<file path="config.mk">
export PLATFORM = asap7
export DESIGN_NAME = reg_file_flat
export DESIGN_NICKNAME = d
export VERILOG_FILES = /design/src/rtl/reg_file_pkg.sv /design/src/rtl/reg_file_if.sv /design/src/rtl/reg_file_read_port.sv /design/src/rtl/reg_file.sv /design/src/flat_wrapper.sv
export SDC_FILE = /design/constraint.sdc
export NUM_CORES = 2
export LEC_CHECK = 0
export ABC_CLOCK_PERIOD_IN_PS = 240
export BUFFER_PORTS_ARGS = -buffer_cell BUFx2_ASAP7_75t_R
export CORE_MARGIN = 1.5
export CORE_UTILIZATION = 47
export CORNER = BC
export CTS_CLUSTER_SIZE = 28
export DETAILED_ROUTE_END_ITERATION = 8
export GPL_TIMING_DRIVEN = 0
export MAX_ROUTING_LAYER = M5
export PLACE_DENSITY = 0.64
export SYNTH_ARGS = -nofsm -noshare
export SYNTH_HDL_FRONTEND = slang
export SYNTH_HIERARCHICAL = 1
export SYNTH_MINIMUM_KEEP_SIZE = 0
export SYNTH_SLANG_ARGS = --single-unit
</file>
<file path="constraint.sdc">
# times in ps, capacitances in fF
create_clock -name clk -period 240 [get_ports clk]
set_clock_uncertainty 5 [all_clocks]
set_input_delay 0 -clock clk [delete_from_list [all_inputs] [get_ports clk]]
set_output_delay 0 -clock clk [all_outputs]
set_load 1 [all_outputs]
</file>
<file path="src/rtl/reg_file_pkg.sv">
// Shared definitions for the MIPS register file slice.
// Optional feature macro: REG_FILE_BYPASS_EN (undefined by default; define it
// to forward same-cycle write data onto the read ports).
package reg_file_pkg;

    // Default geometry of the general-purpose register file
    localparam int unsigned DEF_DATA_W = 32;
    localparam int unsigned DEF_ADDR_W = 5;

    // Architecturally special register indices
    localparam logic [4:0] REG_ZERO = 5'd0;
    localparam logic [4:0] REG_RA   = 5'd31;

endpackage

</file>
<file path="src/rtl/reg_file_if.sv">
// Register-file bus: two read ports plus the write-back write port.
interface reg_file_if
    import reg_file_pkg::*;
#(
    parameter int unsigned DATA_W = DEF_DATA_W,
    parameter int unsigned ADDR_W = DEF_ADDR_W
);

    logic [ADDR_W-1:0] A1;
    logic [ADDR_W-1:0] A2;
    logic [ADDR_W-1:0] A3;
    logic [DATA_W-1:0] WD;
    logic              RegWrite;
    logic [DATA_W-1:0] RD1;
    logic [DATA_W-1:0] RD2;

    // Datapath side: issues read indices and write-back traffic
    modport master (
        output A1, A2, A3, WD, RegWrite,
        input  RD1, RD2
    );

    // Register file side
    modport slave (
        input  A1, A2, A3, WD, RegWrite,
        output RD1, RD2
    );

endinterface

</file>
<file path="src/rtl/reg_file_read_port.sv">
// Combinational read port: forces $0 to zero and, when REG_FILE_BYPASS_EN is
// defined, forwards the in-flight write data on an index match.
module reg_read_port
    import reg_file_pkg::*;
#(
    parameter int unsigned DATA_W = DEF_DATA_W,
    parameter int unsigned ADDR_W = DEF_ADDR_W
) (
    input  logic [ADDR_W-1:0] i_addr,
    input  logic [DATA_W-1:0] i_data,
`ifdef REG_FILE_BYPASS_EN
    input  logic              i_fwd_en,
    input  logic [ADDR_W-1:0] i_wr_addr,
    input  logic [DATA_W-1:0] i_wr_data,
`endif
    output logic [DATA_W-1:0] o_rd
);

    // Select array data, optional forwarded data, and $0 override (highest priority)
    always_comb begin
        o_rd = i_data;
`ifdef REG_FILE_BYPASS_EN
        if (i_fwd_en && (i_addr == i_wr_addr)) begin
            o_rd = i_wr_data;
        end
`endif
        if (i_addr == ADDR_W'(REG_ZERO)) begin
            o_rd = '0;
        end
    end

endmodule

</file>
<file path="src/rtl/reg_file.sv">
// 32 x 32-bit MIPS register file: two asynchronous read ports, one synchronous
// write port, synchronous active-high reset. Optional macro REG_FILE_BYPASS_EN
// enables same-cycle write-to-read forwarding.
module reg_file
    import reg_file_pkg::*;
#(
    parameter int unsigned DATA_W = DEF_DATA_W,
    parameter int unsigned ADDR_W = DEF_ADDR_W
) (
    input  logic             clk,
    input  logic             reset,
    reg_file_if.slave        bus
);

    logic [DATA_W-1:0] r_regs [2**ADDR_W];
    logic              w_wr_en;
    logic [DATA_W-1:0] w_rd1_raw;
    logic [DATA_W-1:0] w_rd2_raw;

    assign w_wr_en   = bus.RegWrite && (bus.A3 != ADDR_W'(REG_ZERO));
    assign w_rd1_raw = r_regs[bus.A1];
    assign w_rd2_raw = r_regs[bus.A2];

    // Storage update: reset clears every entry and overrides any pending write
    always_ff @(posedge clk) begin
        if (reset) begin
            r_regs <= '{default: '0};
        end else if (w_wr_en) begin
            r_regs[bus.A3] <= bus.WD;
        end
    end

`ifdef REG_FILE_BYPASS_EN
    logic w_fwd_en;
    // Forwarding only when the write will actually land this edge
    assign w_fwd_en = w_wr_en && !reset;
`endif

    reg_read_port #(
        .DATA_W(DATA_W),
        .ADDR_W(ADDR_W)
    ) u_rd1 (
        .i_addr    (bus.A1),
        .i_data    (w_rd1_raw),
`ifdef REG_FILE_BYPASS_EN
        .i_fwd_en  (w_fwd_en),
        .i_wr_addr (bus.A3),
        .i_wr_data (bus.WD),
`endif
        .o_rd      (bus.RD1)
    );

    reg_read_port #(
        .DATA_W(DATA_W),
        .ADDR_W(ADDR_W)
    ) u_rd2 (
        .i_addr    (bus.A2),
        .i_data    (w_rd2_raw),
`ifdef REG_FILE_BYPASS_EN
        .i_fwd_en  (w_fwd_en),
        .i_wr_addr (bus.A3),
        .i_wr_data (bus.WD),
`endif
        .o_rd      (bus.RD2)
    );

endmodule

</file>
<file path="src/flat_wrapper.sv">
// flat-port wrapper written by rule: the top's interface ports become plain ports
module reg_file_flat import reg_file_pkg::*;
#(
    parameter int unsigned DATA_W = DEF_DATA_W,
    parameter int unsigned ADDR_W = DEF_ADDR_W
)
  (clk, reset, bus_A1, bus_A2, bus_A3, bus_WD, bus_RegWrite, bus_RD1, bus_RD2);
  reg_file_if #(.DATA_W(DATA_W), .ADDR_W(ADDR_W)) bus_i ();
  input  logic clk;
  input  logic reset;
  input wire logic [$bits(bus_i.A1)-1:0] bus_A1;
  input wire logic [$bits(bus_i.A2)-1:0] bus_A2;
  input wire logic [$bits(bus_i.A3)-1:0] bus_A3;
  input wire logic [$bits(bus_i.WD)-1:0] bus_WD;
  input wire logic [$bits(bus_i.RegWrite)-1:0] bus_RegWrite;
  output wire logic [$bits(bus_i.RD1)-1:0] bus_RD1;
  output wire logic [$bits(bus_i.RD2)-1:0] bus_RD2;
  assign bus_i.A1 = bus_A1;
  assign bus_i.A2 = bus_A2;
  assign bus_i.A3 = bus_A3;
  assign bus_i.WD = bus_WD;
  assign bus_i.RegWrite = bus_RegWrite;
  assign bus_RD1 = bus_i.RD1;
  assign bus_RD2 = bus_i.RD2;
  reg_file #(.DATA_W(DATA_W), .ADDR_W(ADDR_W)) u_core (.clk(clk), .reset(reset), .bus(bus_i));
endmodule
</file>
* Word level (Yosys, flattened, before mapping) *
Cells that the tools add are included.

storage, ports and cells
  flip-flop bits (word level) = 1024
  bits of input ports = 50
  word-level logic and storage cells = 55

operators by class
  $lt $le $gt $ge = 4
  multiplexer cells = 11
  bitwise gates (word level) = 3
  reductions and logical operators = 5

operators by type and width
  cell                  count
  $bwmux W1024          1
  $bmux W32 S5          2
  $mux W32              7
  $demux W32 S5         1
  $ge A6 B6 Y1 const B  3
  $not A5 Y6            3
  $logic_not A5 Y1      2
  $lt A6 B1 Y1 const B  1
  $reduce_bool A5 Y1    1
  $logic_and A1 B1 Y1   2

* Logic depth before layout (Yosys ltp) *
  depth after elaboration = 6
  depth in mapped cells = 9
  mapped depth without buffers = 6

* Hierarchy *
Netlist, hierarchy kept.

by module, submodules not included
  module         times used  cells each  area each (sq um)  sequential area each (sq um)
  reg_file       1           7023        874.829            289.267
  reg_read_port  2           36          3.178              0.000

* Worst setup path after synthesis *
Ideal clock, no wire load.

  kind = in2reg
  from = input bus_A3[4]
  to = register u_core/r_regs[743] in the netlist's numbering
  library setup time = 15.2 ps
  data arrival time = 143.8 ps
  required time = 219.8 ps
  path slack = 76.0 ps
  stages on the path = 9
  path buffers = 4
  cell sequence = BUFx3 INVx1 AND3x1 BUFx3 NAND2x1 BUFx3 BUFx4f NAND2x1 OA211x2

between the ends
  cells in the longest elaborated chain, start to end = 6
  elaborated cells on any way between the ends = 9
  classes of those cells = order compare (2); mux (3); bitwise (1); reduce/logical (3)

RTL lines
  what                                                                RTL line            RTL
  from (decl)                                                         flat_wrapper.sv:13  input wire logic [$bits(bus_i.A3)-1:0] bus_A3;
  $not A5 Y6 (implied by the code)                                    reg_file.sv:29      r_regs[bus.A3] <= bus.WD;
  $ge A6 B6 Y1 (implied by the code) or $lt A6 B1 Y1 (tied branches)  reg_file.sv:29
  $logic_and A1 B1 Y1 (implied by the code)                           reg_file.sv:29
  $mux W32 (implied by the code)                                      reg_file.sv:29
  $demux W32 S5                                                       reg_file.sv:29
  $bwmux W1024                                                        reg_file.sv:29
  to (signal, indexed assignment)                                     reg_file.sv:29
  to (decl)                                                           reg_file.sv:15      logic [DATA_W-1:0] r_regs [2**ADDR_W];

Parallel ways exist; a longest one is shown, timed or not.
A chain may end at the register's enable or synchronous reset.

* Final worst setup path *
  from = input bus_A1[2]
  to = output bus_RD1[18]

between the ends
  cells in the longest elaborated chain, start to end = 5
  elaborated cells on any way between the ends = 6
  classes of those cells = mux (4); bitwise (1); reduce/logical (1)

RTL lines
  what                                          RTL line                  RTL
  from (decl)                                   flat_wrapper.sv:11        input wire logic [$bits(bus_i.A1)-1:0] bus_A1;
  $not A5 Y6 (implied by the code)              reg_file.sv:21            assign w_rd1_raw = r_regs[bus.A1];
  $bmux W32 S5                                  reg_file.sv:21
  $mux W32 (implied by the code) (2 in series)  reg_file.sv:21
  net u_core.w_rd1_raw[18]                      reg_file.sv:17            logic [DATA_W-1:0] w_rd1_raw;
  $mux W32                                      reg_file_read_port.sv:27  if (i_addr == ADDR_W'(REG_ZERO)) begin
  to (decl)                                     flat_wrapper.sv:16        output wire logic [$bits(bus_i.RD1)-1:0] bus_RD1;

The timed path passes the listed nets, and every way through them passes these cells. The select of a mux whose other input is x is not followed.

==> flow_summary.json <==
{
  "timing.hold.ws_ps": 10.90,
  "fill_cells": 9814,
  "drv_slew": 0,
  "grt_pass1_wl_um": 48890,
  "fmax_ghz": 3.508,
  "crit_arrival_ps": 280,
  "worst_setup_path_start_kind": "input port",
  "top_regs": "u_core/r_regs x992",
  "max_stage_delay_ps": 42,
  "synth_nets": 7145,
  "syn-cell-area_um2": 881.2,
  "dpl_cell_area_um2": 900.9,
  "synthArstFlopShare_pct": 0,
  "insertedDiodeCount": 0,
  "io_pins": 114,
  "slowest_stage": "BUFx2",
  "worstSetupPathType": "in2out",
  "rows": 159,
  "final-hold-violation-count": 0,
  "synth-seq-area-share_pct": 32.83,
  "internal_power_w": 0.01111,
  "wl_um": 37650,
  "yosysWarnings": 35,
  "grt_pass1_vias": 63850,
  "p_clk_share_pct": 40.1,
  "powerDensity_nw_per_um2": 15920,
  "dr_total_vias": 80560,
  "worstPathCellList": "BUFx2 -> INVx1 -> BUFx2 -> BUFx2 -> BUFx2 -> OAI21x1 -> AOI221x1 -> AO31x2 -> AND2x2 -> BUFx3",
  "power_frac_comb_pct": 17.9,
  "top_register": "u_core/r_regs",
  "total_power_w": 0.01526,
  "cts_buffers": 54,
  "final_area_um2": 958.7,
  "drt-vias-per-instance": 10.04,
  "h-tree-depth": 2,
  "vdd_ir_drop_max_uv": 14440,
  "cp-startpoint": "bus_A1[2]",
  "netlist_instances": 7095,
  "rsz0062_at_grt": "true",
  "synth_area_per_cell_um2": 0.1242,
  "fin_setup_tns_ps": -2148,
  "final_common_cell": "OA211x2",
  "worst_pin_slew_ps": 96.59,
  "grt-ovfl-total": 0,
  "fp.coreArea_um2": 1857,
  "gp_congestion": 0.8362,
  "path_max_fanout": 10,
  "cts_tree": "done",
  "start_util_pct": 47.45,
  "required_ps": 235,
  "die_area_um2": 2144,
  "min_from": "bus_WD[21]",
  "setup_viol": 64,
  "cap_violations": 0,
  "drtIter0Drc": 2669,
  "drc": 0,
  "synthFlopType": "DFFHQNx1",
  "area_growth_pct": 8.796,
  "numPortBuffers": 111,
  "place_hpwl_um": 29020,
  "post-route-period-util_pct": 118.8,
  "fin_nets": 7629,
  "seqPwrFrac_pct": 42.1,
  "grt_max_degree": 25,
  "hold_class": "in2reg",
  "clk_pin_slew_worst_paths_ps": 24,
  "dieHeight_um": 46.30,
  "wl_per_cell_um": 4.694,
  "clockBufferDepth": 3,
  "grt_usage_pct": 25.65,
  "cp_common_cell": "BUFx2",
  "postRouteAntennaNets": 0,
  "largest_reg_flops": 992,
  "slew_headroom_pct": 69.82,
  "drive_gt1_share_pct": 47.44,
  "fin_ws_ps": -45.05,
  "worstSkewPairLatency_ps": 77,
  "fin_crit_ps": 285.1,
  "crit_path_end_kind": "output port",
  "p_sw_w": 0.004150,
  "p_leak_nw": 672.4,
  "cts.root.buffer_cell": "BUFx16f",
  "sw_frac_of_total_pct": 27.20,
  "status": "finished with violations",
  "synth.distinct_cells": 26,
  "firstDrtPassIters": 7,
  "violations": "negative setup slack",
  "numClockSinks": 992,
  "die_w_um": 46.30,
  "reg2reg_from": "u_core/r_regs[29]",
  "synth-seq-cells": 992,
  "most-common-layout-cells": "1768 x OA211x2, 1421 x NAND2x1, 983 x BUFx2"
}
## final timing paths
| path | end | cells after the start | slack (ps) |
|---|---|---|---|
| max | bus_RD1[18] | 10 | -45 |
| min | u_core/r_regs[21] | 7 | 11 |
| max reg2reg | u_core/r_regs[29] | 4 | 125 |
| min reg2reg | u_core/r_regs[962] | 2 | 52 |
## cell type report
| cell class | count | area, µm² | share of cell area, % |
|---|---|---|---|
| repair buffers | 428 | 34.23 | 3.571 |
| multi-input cells | 4730 | 504.2 | 52.59 |
| clock buffers | 90 | 29.64 | 3.092 |
| inverters | 514 | 22.53 | 2.350 |
| flip-flops and latches | 992 | 289.4 | 30.19 |
| clock inverters | 10 | 1.050 | 0.1095 |
| plain buffers | 859 | 66.03 | 6.888 |
| well taps | 398 | 11.61 | 1.211 |
## synthesized netlist by cell type (all sizes together) (3+ instances only)
| cell | n | area share (%) |
|---|---|---|
| NOR2 | 87 | 0.86 |
| OR3 | 3 | 0.030 |
| AOI221 | 56 | 1.3 |
| AO221 | 16 | 0.26 |
| AOI211 | 64 | 1.3 |
| OA221 | 56 | 1.5 |
| OR2 | 5 | 0.050 |
| OAI21 | 112 | 1.5 |
| BUF | 859 | 7.4 |
| OA211 | 1768 | 23 |
| OA21 | 147 | 1.7 |
| AO21 | 549 | 5.5 |
| AND3 | 74 | 0.73 |
| AND2 | 166 | 1.7 |
| OR4 | 132 | 1.5 |
| AO31 | 64 | 1.7 |
| NAND2 | 1429 | 14 |
| DFFHQN | 992 | 33 |
| INV | 514 | 2.6 |
## layer usage
| layer | track usage (%) | vias up | wire length [µm] |
|---|---|---|---|
| M7 | - | - | 0 |
| M6 | - | 0 | 0 |
| M5 | 5.116 | 0 | 1774 |
| M4 | 8.100 | 1208 | 6085 |
| M3 | 41.17 | 8417 | 18020 |
| M2 | 41.60 | 44680 | 11770 |
| M1 | - | 26250 | - |
## power by group through the flow
stage | logic (W) | clock network (W) | registers (W)
after floorplan | 0.00181 | 0 | 0.00663
final | 0.00273 | 0.00611 | 0.00642
after global routing | 0.00272 | 0.00622 | 0.00642
after detailed placement | 0.00250 | 0 | 0.00663
after CTS | 0.00261 | 0.00605 | 0.00643
after global placement | 0.00248 | 0 | 0.00663
## logic make-up after synthesis
kind of cell           count (synthesis)  synth area share [%]
AO/OA/AOI/OAI                       2832                 38.05
AND/OR/NAND/NOR                     1898                 19.13
buffers and inverters               1373                 9.999
flip-flops                           992                 32.83
## worst max-delay path, delay by kind of cell
kind	cells	cell delay, ps
AND/OR/NAND/NOR	1	15
AO/OA/AOI/OAI	3	82
buffers and inverters	6	160
## through the flow
stage                     util, %  std cells  setup WS (ps)
after floorplan                 -       7095          75.96
after global placement      48.52       7604         -39.70
after detailed placement    48.52       7604         -39.80
after CTS                   51.33       7965         -45.46
after global routing        51.63       8021         -44.87
final                       51.63       8021         -45.05
## timing repair
action,in CTS,in global routing
setup buffers,66,55
hold buffers,195,0
hold endpoints to repair,992,0
endpoints found under the setup margin,64,64
gates resized for setup,78,21
pin swaps,119,94
cloned,0,1
No activity file was read; power rests on OpenSTA's default activity.
